`src/rtl/mem_arbiter_pkg.sv`:
```
// mem_arbiter_pkg: shared FSM encoding and default limits for the memory arbiter
package mem_arbiter_pkg;

   typedef enum logic [1:0] {
      IDLE  = 2'd0,
      FETCH = 2'd1,
      DRD   = 2'd2,
      DWR   = 2'd3
   } state_t;

   localparam logic [7:0] TIMEOUT_DEF    = 8'd255;
   localparam logic [2:0] FAIR_LIMIT_DEF = 3'd4;

endpackage

```
`src/rtl/mem_arbiter.sv`:
```
// mem_arbiter: shares one memory port between instruction fetch and data access, one access at a time
module mem_arbiter
   import mem_arbiter_pkg::*;
#(
   parameter logic [7:0] TIMEOUT    = TIMEOUT_DEF,
   parameter logic [2:0] FAIR_LIMIT = FAIR_LIMIT_DEF
) (
   input  logic        clk,
   input  logic        rst_n,
   input  logic        if_req,
   input  logic [15:0] if_addr,
   output logic [15:0] if_rdata,
   output logic        if_valid,
   input  logic        d_re,
   input  logic        d_we,
   input  logic [15:0] d_addr,
   input  logic [15:0] d_wdata,
   output logic [15:0] d_rdata,
   output logic        d_valid,
   output logic        stall,
   output logic [15:0] mem_addr,
   output logic [15:0] mem_wdata,
   output logic        mem_re,
   output logic        mem_we,
   input  logic [15:0] mem_rdata,
   input  logic        mem_rdy,
   output logic        bus_err
);

   state_t      state, state_nx;
   logic [2:0]  fair_cnt;
   logic [7:0]  wait_cnt;
   logic [15:0] addr_q, wdata_q;
   logic        d_req, busy, grant_d, grant_f, timeout, done;

   always_ff @(posedge clk) begin
      if (!rst_n) begin
         state    <= IDLE;
         fair_cnt <= '0;
         wait_cnt <= '0;
         addr_q   <= '0;
         wdata_q  <= '0;
      end else begin
         state <= state_nx;
         if (!busy) begin
            wait_cnt <= '0;
            if (grant_d) begin
               addr_q  <= d_addr;
               wdata_q <= d_wdata;
            end else if (grant_f) begin
               addr_q  <= if_addr;
               wdata_q <= '0;
            end
         end else if (!mem_rdy) begin
            wait_cnt <= wait_cnt + 8'd1;
         end
         // fetch starvation guard: count data wins only while a fetch is waiting
         if (!if_req || grant_f)
            fair_cnt <= '0;
         else if (grant_d && fair_cnt < FAIR_LIMIT)
            fair_cnt <= fair_cnt + 3'd1;
      end
   end

   always_comb begin
      d_req     = d_re | d_we;
      busy      = state != IDLE;
      grant_d   = !busy && d_req && (!if_req || fair_cnt < FAIR_LIMIT);
      grant_f   = !busy && !grant_d && if_req;
      timeout   = busy && !mem_rdy && wait_cnt == TIMEOUT;
      done      = busy && (mem_rdy || timeout);
      state_nx  = grant_d ? (d_we ? DWR : DRD) : grant_f ? FETCH : done ? IDLE : state;
      mem_addr  = addr_q;
      mem_wdata = wdata_q;
      mem_re    = state == FETCH || state == DRD;
      mem_we    = state == DWR;
      if_valid  = state == FETCH && done;
      d_valid   = (state == DRD || state == DWR) && done;
      if_rdata  = (if_valid && mem_rdy) ? mem_rdata : '0;
      d_rdata   = (state == DRD && mem_rdy) ? mem_rdata : '0;
      bus_err   = timeout;
      stall     = (if_req & ~if_valid) | (d_req & ~d_valid);
   end

endmodule

```
`config.mk`:
```
export PLATFORM = asap7
export DESIGN_NAME = mem_arbiter
export DESIGN_NICKNAME = d
export VERILOG_FILES = /design/src/rtl/mem_arbiter_pkg.sv /design/src/rtl/mem_arbiter.sv
export SDC_FILE = /design/constraint.sdc
export NUM_CORES = 1
export LEC_CHECK = 0
export BUFFER_PORTS_ARGS = -buffer_cell BUFx2_ASAP7_75t_R
export CORE_UTILIZATION = 43
export CORNER = BC
export DETAILED_ROUTE_END_ITERATION = 8
export GPL_TIMING_DRIVEN = 0
export PLACE_DENSITY_LB_ADDON = 0.15
export SLEW_MARGIN = 5
export SYNTH_ARGS = -nofsm -noshare
export SYNTH_HDL_FRONTEND = slang
export SYNTH_SLANG_ARGS = --single-unit
```
`constraint.sdc`:
```
# times in ps, capacitances in fF
create_clock -name clk -period 180 [get_ports clk]
set_input_delay 27 -clock clk [delete_from_list [all_inputs] [get_ports clk]]
set_output_delay 27 -clock clk [all_outputs]
set_load 10 [all_outputs]
```
# After elaboration in Yosys (flattened, before gate mapping)
# Cells that the tools add are included.
[word_totals]
register_bits = 45
latchBits = 0
ramBits = 0
mem_bits_ro = 0
input_bits = 70
out_inout_bits = 70
word_cells = 57
memories = 0
[classes]
addsub = 2
multipliers = 0
n_div = 0
magnitude_cmp = 1
eq_ne = 4
shift = 0
mux = 10
n_bitwise = 8
n_reduce_logical = 27
[ops]
columns = ["cell", "count"]
rows = [
  ["$mux W16", 6],
  ["$logic_and A1 B1 Y1", 12],
  ["$add A8 B1 Y8 const B", 1],
  ["$eq A8 B8 Y1 const B", 1],
  ["$mux W2", 3],
  ["$logic_or A1 B1 Y1", 5],
  ["$eq A2 B2 Y1 const B", 2],
  ["$logic_not A1 Y1", 4],
  ["$not A1 Y1", 4],
  ["$reduce_and A2 Y1", 2],
  ["$reduce_bool A2 Y1", 2],
  ["$add A3 B1 Y3 const B", 1],
  ["$lt A3 B3 Y1 const B", 1],
  ["$reduce_bool A3 Y1", 1],
  ["$and A1 B1 Y1", 2],
  ["$eq A2 B1 Y1 const B", 1],
  ["$or A1 B1 Y1", 2],
  ["$reduce_or A2 Y1", 1],
  ["$mux W1", 1],
]

# Logic depth before layout (Yosys ltp)
# Gate-level depths: netlist of the first run.
[logic_depth]
ltp_word = 9
ltp_mapped = 6
ltp_nobuf = 4

# Worst setup path before layout of the first run
# OpenSTA, ideal clock, no wires.
[synth_path]
path_type = "reg2out"
startpoint = "reg wait_cnt[2]"
endpoint = "out if_valid"
arrival_ps = 175.9
t_required_ps = 153.0
slack_ps = -22.9
path_stages_with_launch = 5
n_path_buf = 0
path_cell_list = "DFFHQNx1 OR5x1 OR3x2 NOR2x2 OA211x2"
[synth_via]
elab_chain_len = 5
[synth_rtl]
columns = ["element", "line_no", "text"]
rows = [
  ["from (decl)", "mem_arbiter.sv:32", "logic [7:0] wait_cnt;"],
  ["from (signal assigned)", "mem_arbiter.sv:55", "wait_cnt <= wait_cnt + 8'd1;"],
  ["$eq A8 B8 Y1", "mem_arbiter.sv:70", "timeout = busy && !mem_rdy && wait_cnt == TIMEOUT;"],
  ["$logic_and A1 B1 Y1", "mem_arbiter.sv:70", ""],
  ["via bus_err", "mem_arbiter.sv:27", "output logic bus_err"],
  ["$logic_or A1 B1 Y1", "mem_arbiter.sv:71", "done = busy && (mem_rdy || timeout);"],
  ["$logic_and A1 B1 Y1", "mem_arbiter.sv:71", ""],
  ["$logic_and A1 B1 Y1", "mem_arbiter.sv:77", "if_valid = state == FETCH && done;"],
  ["to (decl)", "mem_arbiter.sv:13", "output logic if_valid,"],
]
# The timed path passes the listed nets, and every way through them passes these cells.

# Worst setup path in the final report of the first run
[layout_path]
startpoint = "reg state[0]"
endpoint = "out d_rdata[10]"
[layout_via]
elab_chain_len = 3
[layout_rtl]
columns = ["element", "line_no", "text"]
rows = [
  ["from (decl)", "mem_arbiter.sv:30", "state_t state, state_nx;"],
  ["from (signal assigned)", "mem_arbiter.sv:44", "state <= state_nx;"],
  ["$eq A2 B2 Y1", "mem_arbiter.sv:80", "d_rdata = (state == DRD && mem_rdy) ? mem_rdata : '0;"],
  ["$logic_and A1 B1 Y1", "mem_arbiter.sv:80", ""],
  ["$mux W16", "mem_arbiter.sv:80", ""],
  ["to (decl)", "mem_arbiter.sv:18", "output logic [15:0] d_rdata,"],
]
# Every way passes these cells.

==> reports/metrics.yaml, run 1 <==
timing:
  finalHoldViolCount: 0
  rsz0062_at_grt: "true"
  max_slew_margin_pct: 84.8
  max_freq_mhz: 4210
  finalCriticalPeriod_ps: 238
  fin_skew_ps: 4.73
  slew_violations: 0
  setup_violations: 70
  worst_slack_ps: -57.5
  tightest_slew_ps: 48.5
  period_share_pct: 132
drt:
  viasPerCell: 6.32
  wl_m4_um: 100
  vias: 3417
  drt_iter0_markers: 37
  route.m3.wl_um: 591
  finalWirelength_um: 1170
  wl_per_cell_um: 2.16
  first_pass_iters: 3
  wl_m2_um: 403
  ant_nets: 0
  drc: 0
clock_network:
  clockBufferDepth: 2
  clkTransAtPathRegs_ps: 32
  cts_sinks: 45
  cts_tree: "built"
  clk_latency_ps: 42
  h-tree-depth: 2
  cts_root_buf: "BUFx2"
  cts_buffers: 5
die:
  core_sq_um: 79.9
  die_w_um: 11.0
  fp.dieH_um: 11.0
  die_area_sq_um: 122
  rows: 33
  io_pins: 140
  initial_core_util_pct: 43.9
layout:
  post-route-util_pct: 77.3
  antenna_cells: 0
  num-fill-cells: 352
  area_growth_pct: 76.0
  layout_common_cells: "BUFx2 (112), DFFHQNx1 (44), BUFx6f (42)"
  final_common_cell: "BUFx2"
  nNetsFinal: 544
  layout-drive-gt1-share_pct: 70.1
place:
  routabilityCongestion: 0.526
  post-place-ws_ps: -29.5
  dp_hpwl_um: 680
  portBuffers: 138
yosys:
  yosysTopAreaCell: "DFFHQNx1"
  netlist_instances: 287
  syn-cell-area_sq_um: 35.1
  syn_nets: 357
  ys_types: 28
  ys_async_sr_fraction_pct: 0
  ys_ff_latch: 45
  avgSynthCellArea_sq_um: 0.122
  synth_seq_area_share_pct: 37.4
  synth_top_area_share_pct: 37.4
  synth_flop_cell: "DFFHQNx1"
  synth_area_leaders: "DFFHQNx1 (37%), AND2x2 (13%), OA211x2 (6.6%)"
  ys_warn_count: 1
critical_path:
  path_class: "reg2out"
  cp_max_fo: 8
  cp.required_ps: 153
  crit_path_start_kind: "register"
  cp.arrival_ps: 211
  cp-end-kind: "output pin"
global_routing:
  use_m2_pct: 21.3
  use_m4_pct: 3.06
  grt_overflow: 0
  track_usage_pct: 9.92
  top_usage_layer: "M2"
  grt_pass1_vias: 3190
  grt_pass1_wl_um: 1550
  grt_max_degree: 14
  use_m3_pct: 19.5
hold_path:
  hold_path.class: "in2reg"
status:
  status: "finished with violations"
  violations: "negative setup slack"
power:
  ir_worst_vdd_mv: 5.86
  p_per_area_nw_per_um2: 21600
  p_leak_nw: 50.3
flow_run:
  max_cap_viol_count: 0
[metrics by stage]
stage | TNS (ps) | instances | area, sq um | power (W) | hold slack, ps
3_3_place_gp | -702 | 491 | 48.0 | 0.000988 | 46.9
6_report | -2206 | 541 | 61.8 | 0.00133 | 2.21
2_1_floorplan | -29.0 | 287 | 36.0 | 0.000873 | 38.1
3_5_place_dp | -711 | 491 | 48.0 | 0.000989 | 47.2
4_1_cts | -1680 | 526 | 56.9 | 0.00126 | 0.645
5_1_grt | -2550 | 541 | 61.8 | 0.00136 | -0.0819
[what timing repair did]
item / 4_1_cts / 5_1_grt
pin swaps: 15 / 41
hold buffers: 0 / 1
gates resized for setup: 168 / 66
setup buffers: 25 / 12
endpoints found under the hold margin: 0 / 1
endpoints found under the setup margin: 55 / 69
cloned: 2 / 3
[power breakdown]
part / total (W) / internal (W) / switching [W] / leakage (nW)
sequential: 0.000452 / 0.000430 / 0.0000219 / 7.32
combinational: 0.000694 / 0.000331 / 0.000363 / 42.5
clock: 0.000187 / 0.0000614 / 0.000126 / 0.397
[kinds of logic (layout without fill, tap and decap cells)]
kind of cell | after synthesis | in the layout | synth area share (%)
compound gates | 62 | 62 | 20.3
xor+xnor | 4 | 4 | 1.83
buf+inv | 55 | 243 | 9.14
flops | 45 | 45 | 37.4
simple gates | 121 | 121 | 31.4
[path summary, 6_finish.rpt]
| path | startpoint | cells past startpoint | to | slack (ps) |
|---|---|---|---|---|
| max reg2reg | state[0]$_SDFFE_PN0P_ | 10 | mem_wdata[14]$_SDFFE_PN0P_ | -15 |
| min reg2reg | wait_cnt[5]$_SDFFE_PN0N_ | 2 | wait_cnt[5]$_SDFFE_PN0N_ | 49 |
| min | d_addr[8] | 2 | mem_addr[8]$_SDFFE_PN0P_ | 2 |
| max | state[0]$_SDFFE_PN0P_ | 7 | d_rdata[10] | -58 |
[synthesized netlist by cell type (2+ instances only)]
| cell | instances |
|---|---|
| AND2x2 | 53 |
| DFFHQNx1 | 45 |
| INVx1 | 37 |
| NAND2x1 | 24 |
| OA211x2 | 20 |
| AO21x1 | 19 |
| OR2x2 | 19 |
| AO22x1 | 16 |
| BUFx2 | 13 |
| AND3x1 | 12 |
| OR3x1 | 4 |
| BUFx6f | 3 |
| OAI21x1 | 3 |
| XOR2x2 | 3 |
| NOR2x1 | 2 |
| OR5x1 | 2 |
[worst max-delay path, cell delays in order (launching register included)]
cell	delay (ps)
DFFHQNx1	45
BUFx6f	15
BUFx6f	12
BUFx6f	12
AND3x4	27
BUFx6f	19
AND2x4	16
BUFx12f	14
[routing by layer]
metal	vias up	part of all wire [%]
M7	-	0
M6	0	0
M5	0	6.2
M4	85	8.6
M3	242	51
M2	1784	35
M1	1306	-
[area by class of cell]
class                           count  area [sq um]  share of cell area, %
Timing Repair Buffer              180          20.7                   33.5
Sequential cell                    45          13.1                   21.3
Clock buffer                        7         0.554                  0.897
Multi-Input combinational cell    187          21.4                   34.7
Tap cell                           66          1.92                   3.12
Inverter                           37          1.68                   2.71
Clock inverter                      1        0.0729                  0.118
Buffer                             18          2.29                   3.71
[state kept, by name (all words and copies together) (netlist names)]
| register | flops |
|---|---|
| wait_cnt | 8 |
| mem_wdata | 16 |
| fair_cnt | 3 |
| state | 2 |
| mem_addr | 16 |
(Power assumes the default switching activity.)
==> inputs of run 2 (changes only) <==
- BUFFER_PORTS_ARGS: -buffer_cell BUFx2_ASAP7_75t_R -> -buffer_cell BUFx3_ASAP7_75t_R
- GPL_ROUTABILITY_DRIVEN: unset -> 0
==> run 2 against run 1 <==
  * The run still ends with negative setup slack unresolved
  * Sequential share of layout area shrank 1.0 points
  * Sequential power about the same
  * Clock skew decreased by 0.24 ps
  * Wire length is 1.1% lower
  * Count of clock-buffer cells in the layout unchanged
  * Non-clock buffer count up 15
  * Highest routed layer unchanged
==> reports/metrics.yaml, run 2 (synthesis results as in run 1) <==
drt:
  ant_nets: 0
  wl_m4_um: 110
  finalWirelength_um: 1160
  first_pass_iters: 2
  vias: 3483
  wl_per_cell_um: 2.08
  drc: 0
  viasPerCell: 6.26
  drt_iter0_markers: 57
  wl_m2_um: 393
  route.m3.wl_um: 566
layout:
  post-route-util_pct: 81.3
  num-fill-cells: 309
  area_growth_pct: 85.0
  final_common_cell: "BUFx3"
  multi_input_area_sq_um: 21.5
  layout-drive-gt1-share_pct: 71.2
  nNetsFinal: 559
  antenna_cells: 0
  fin_area_sq_um: 64.9
  seqCellArea_sq_um: 13.1
  layout_common_cells: "BUFx3 (124), DFFHQNx1 (44), BUFx6f (36)"
die:
  core_sq_um: 79.9
  io_pins: 140
  die_w_um: 11.0
  die_area_sq_um: 122
  initial_core_util_pct: 43.9
  rows: 33
  fp.dieH_um: 11.0
critical_path:
  rr_endpoint: "mem_wdata[11]$_SDFFE_PN0P_"
  crit_top_cell: "BUFx6f"
  cp-startpoint: "state[0]$_SDFFE_PN0P_"
  max_stage_delay_ps: 45
  cpLargestDelayFamily: "buffers and inverters"
  cp_slowest_cell: "DFFHQNx1"
  crit_cells: 8
  path_class: "reg2out"
  cp.arrival_ps: 207
  cp.required_ps: 153
  cp_max_fo: 5
  rr_worst_depth: 9
  worstSetupEndpoint: "if_rdata[5]"
  cp_cell_sequence: "BUFx6f, BUFx6f, BUFx6f, INVx4, AND3x4, BUFx6f, AND2x4, BUFx12f"
  cp-end-kind: "output pin"
  critical_path_buf_inv_count: 6
  r2r_start: "state[0]$_SDFFE_PN0P_"
  rrSetupSlack_ps: -7
  crit_path_start_kind: "register"
flow_run:
  max_cap_viol_count: 0
global_routing:
  track_usage_pct: 10.2
  grt_overflow: 0
  grt_pass1_wl_um: 1580
  grt_max_degree: 15
  grt_pass1_vias: 3277
power:
  ir_worst_vdd_mv: 6.87
  combPwrFrac_pct: 52.0
  switching_share_pct: 36.9
  p_clk_share_pct: 15.9
  p_leak_nw: 54.2
  p_seq_share_pct: 32.1
  p_int_w: 0.000889
  p_per_area_nw_per_um2: 21700
  switchingPower_w: 0.000521
timing:
  worst_slack_ps: -54.5
  rsz0062_at_grt: "true"
  setup_violations: 69
  tightest_slew_ps: 48.9
  finalCriticalPeriod_ps: 234
  finalHoldViolCount: 0
  period_share_pct: 130
  max_freq_mhz: 4260
  slew_violations: 0
  max_slew_margin_pct: 84.7
  fin_skew_ps: 4.49
clock_network:
  clockBufferDepth: 2
  cts_root_buf: "BUFx2"
  clk_latency_ps: 41
  clkTransAtPathRegs_ps: 34
  h-tree-depth: 2
  cts_sinks: 45
  cts_buffers: 5
  cts_tree: "built"
status:
  violations: "negative setup slack"
  status: "finished with violations"
place:
  dp_hpwl_um: 695
  post_dp_cell_area_sq_um: 50.0
  portBuffers: 138
hold_path:
  hold_path.class: "in2reg"
run 2: cell types whose count changed in the layout (fill, tap and decap cells not counted), sizes merged:
cell / before / now
BUF: 205 / 220
run 2: worst register-to-register path: stages (launching register included):
cell and delay [ps]:
DFFHQNx1 45, BUFx6f 17, BUFx6f 13, BUFx6f 12, BUFx6f 13, BUFx6f 13
NAND3x2 15, BUFx6f 18, AO22x2 17, AND2x2 15
run 2: timing repair:
| action | CTS | global route |
|---|---|---|
| setup buffers | 31 | 11 |
| hold buffers | 0 | 14 |
| gates resized for setup | 155 | 50 |
| pin swaps | 16 | 26 |
| cloned | 3 | 3 |
| endpoints found under the hold margin | 0 | 14 |
| setup endpoints to repair | 53 | 70 |
run 2: layout make-up:
cell class	instances	share of cell area [%]
clock inverters	1	0.157
well taps	66	2.96
flip-flops and latches	45	20.2
repair buffers	195	36.2
clock buffers	7	1.10
multi-input cells	187	33.1
inverters	37	2.63
plain buffers	18	3.64
run 2: worst min-delay path by stage:
stage | start | endpoint | slack (ps) | depth (start not counted)
3_5_place_dp | mem_rdy | wait_cnt[1]$_SDFFE_PN0N_ | 47 | 3
4_1_cts | mem_rdy | wait_cnt[1]$_SDFFE_PN0N_ | 0.7 | 3
2_1_floorplan | d_addr[0] | mem_addr[0]$_SDFFE_PN0P_ | 38 | 1
6_report | d_addr[14] | mem_addr[14]$_SDFFE_PN0P_ | 2 | 2
3_3_place_gp | wait_cnt[1]$_SDFFE_PN0N_ | wait_cnt[1]$_SDFFE_PN0N_ | 47 | 2
5_1_grt | d_addr[14] | mem_addr[14]$_SDFFE_PN0P_ | 0.004 | 2
run 2: power by group through the flow:
stage	combinational (W)	sequential [W]	clock, W
after floorplan	0.000408	0.000465	0
after global placement	0.000554	0.000467	0
after detailed placement	0.000556	0.000467	0
after CTS	0.000682	0.000452	0.000224
after global routing	0.000752	0.000454	0.000234
final	0.000733	0.000452	0.000224
run 2: metrics by stage:
stage	worst slack, ps	power [W]	TNS [ps]	instances	hold WS [ps]
after detailed placement	-25.3	0.00102	-575	491	47.2
after floorplan	-22.9	0.000873	-29.0	287	38.1
after global routing	-60.8	0.00144	-2404	556	0.00384
final	-54.5	0.00141	-2037	556	2.14
after CTS	-58.5	0.00136	-1863	532	0.664
after global placement	-24.8	0.00102	-572	491	47.0
run 2: layer usage:
metal  part of all wire, %  global-route usage (%)
M3                      49                    19.1
M5                     7.3                    5.19
M7                       0                       0
M6                       0                       0
M2                      34                    22.1
M4                     9.5                    3.45
==> inputs of run 3 (changes only) <==
- CORE_UTILIZATION: 43 -> 51
- clock period: 180 -> 280 ps (I/O delays scaled with it)
==> run 3 against run 2 <==
  * The flow now finishes without violations
  * Via count shrank 13%
  * Sequential power shrank 36%
  * First-iteration DRC count grew 23%
  * Cell area shrank 23%
  * Clock power shrank 42%
  * Critical endpoint is now if_rdata[8]
  * Largest cell class is now multi-input gates
  * Highest routed layer unchanged
==> reports/metrics.yaml, run 3 (synthesis results as in run 1) <==
status:
  status: "complete, no violations"
drt:
  ant_nets: 0
  drt_iter0_markers: 70
  vias: 3032
  route.m3.wl_um: 355
  first_pass_iters: 2
  finalWirelength_um: 853
  drc: 0
  viasPerCell: 6.15
  wl_m4_um: 95
  wl_m2_um: 334
  wl_per_cell_um: 1.73
global_routing:
  grt_overflow: 0
  track_usage_pct: 9.93
  grt_pass1_wl_um: 1380
  grt_pass1_vias: 2922
  grt_max_degree: 14
layout:
  layout-drive-gt1-share_pct: 61.9
  area_growth_pct: 41.6
  layout_common_cells: "BUFx3 (140), AND2x2 (53), DFFHQNx1 (44)"
  fin_cells: 493
  antenna_cells: 0
  final_common_cell: "BUFx3"
  nNetsFinal: 503
  num-fill-cells: 385
timing:
  period_share_pct: 95.1
  fin_skew_ps: 4.11
  slew_violations: 0
  max_freq_mhz: 3760
  finalCriticalPeriod_ps: 266
  max_slew_margin_pct: 84.8
  rsz0062_at_grt: "false"
  setup_violations: 0
  tightest_slew_ps: 48.5
  tns_ps: 0
  finalHoldViolCount: 0
  worst_slack_ps: 13.7
critical_path:
  cp-end-kind: "output pin"
  path_class: "reg2out"
  cp.arrival_ps: 224
  crit_path_start_kind: "register"
  cp_max_fo: 10
  cp.required_ps: 238
die:
  initial_core_util_pct: 52.4
  rows: 30
  fp.dieH_um: 10.3
  io_pins: 140
  core_sq_um: 66.9
  die_w_um: 10.3
  die_area_sq_um: 106
place:
  dpl.cell_count: 485
  dp_hpwl_um: 687
  post-place-ws_ps: 41.0
  portBuffers: 138
clock_network:
  cts_sinks: 45
  cts_root_buf: "BUFx2"
  clockBufferDepth: 2
  cts_buffers: 5
  clk_latency_ps: 41
  clkTransAtPathRegs_ps: 31
  cts_tree: "built"
  h-tree-depth: 2
  hold_buffers: 0
hold_path:
  hold_path.class: "in2reg"
power:
  ir_worst_vdd_mv: 4.63
  p_per_area_nw_per_um2: 15600
  p_leak_nw: 33.7
flow_run:
  max_cap_viol_count: 0
run 3: critical path: stages, from the launching register on:
cell and delay (ps):
DFFHQNx1 43, BUFx4f 23, INVx1 14, AND3x1 33, BUFx2 28, AND2x2 18, BUFx3 20
run 3: worst paths after layout:
check	slack, ps	end	startpoint	cells after the start
worst max-delay path	14	if_rdata[8]	state[0]$_SDFFE_PN0P_	6
worst min-delay path	16	wait_cnt[1]$_SDFFE_PN0N_	mem_rdy	3
worst max register to register	95	mem_wdata[6]$_SDFFE_PN0P_	state[1]$_SDFFE_PN0P_	6
worst min register to register	49	wait_cnt[1]$_SDFFE_PN0N_	wait_cnt[1]$_SDFFE_PN0N_	2
run 3: layout make-up:
| type | count | area (sq um) | share of cell area, % |
|---|---|---|---|
| Buffer | 18 | 1.59 | 3.20 |
| Clock buffer | 6 | 0.598 | 1.20 |
| Clock inverter | 1 | 0.0729 | 0.147 |
| Inverter | 37 | 1.62 | 3.26 |
| Multi-Input combinational cell | 187 | 18.8 | 37.8 |
| Sequential cell | 45 | 13.1 | 26.4 |
| Tap cell | 60 | 1.75 | 3.52 |
| Timing Repair Buffer | 139 | 12.2 | 24.5 |
run 3: repair_timing:
item | in CTS | in global routing
setup buffers | 1 | 0
setup endpoints to repair | 10 | 6
gates resized for setup | 1 | 1
run 3: layer usage:
layer	part of all wire (%)	global-route usage, %	vias up
M2	39	22.6	1501
M6	0	0	0
M1	-	-	1224
M3	42	17.6	229
M4	11	3.67	78
M5	8.0	5.10	0
M7	0	0	-
run 3: power breakdown:
group / switching [W] / total [W] / internal, W
clock network: 0.0000788 / 0.000130 / 0.0000507
registers: 0.0000132 / 0.000290 / 0.000276
logic: 0.000204 / 0.000354 / 0.000150
run 3: per-stage QoR:
step / cell area (sq um) / power [W] / util [%] / hold WS, ps
finish: 49.7 / 0.000773 / 74.3 / 16.5
global route: 49.7 / 0.000793 / 74.3 / 15.6
CTS: 49.7 / 0.000774 / 74.2 / 16.0
detailed placement: 48.9 / 0.000651 / 73.1 / 47.7
global placement: 48.9 / 0.000649 / 73.1 / 46.9
floorplan: 35.1 / 0.000555 / - / 45.7
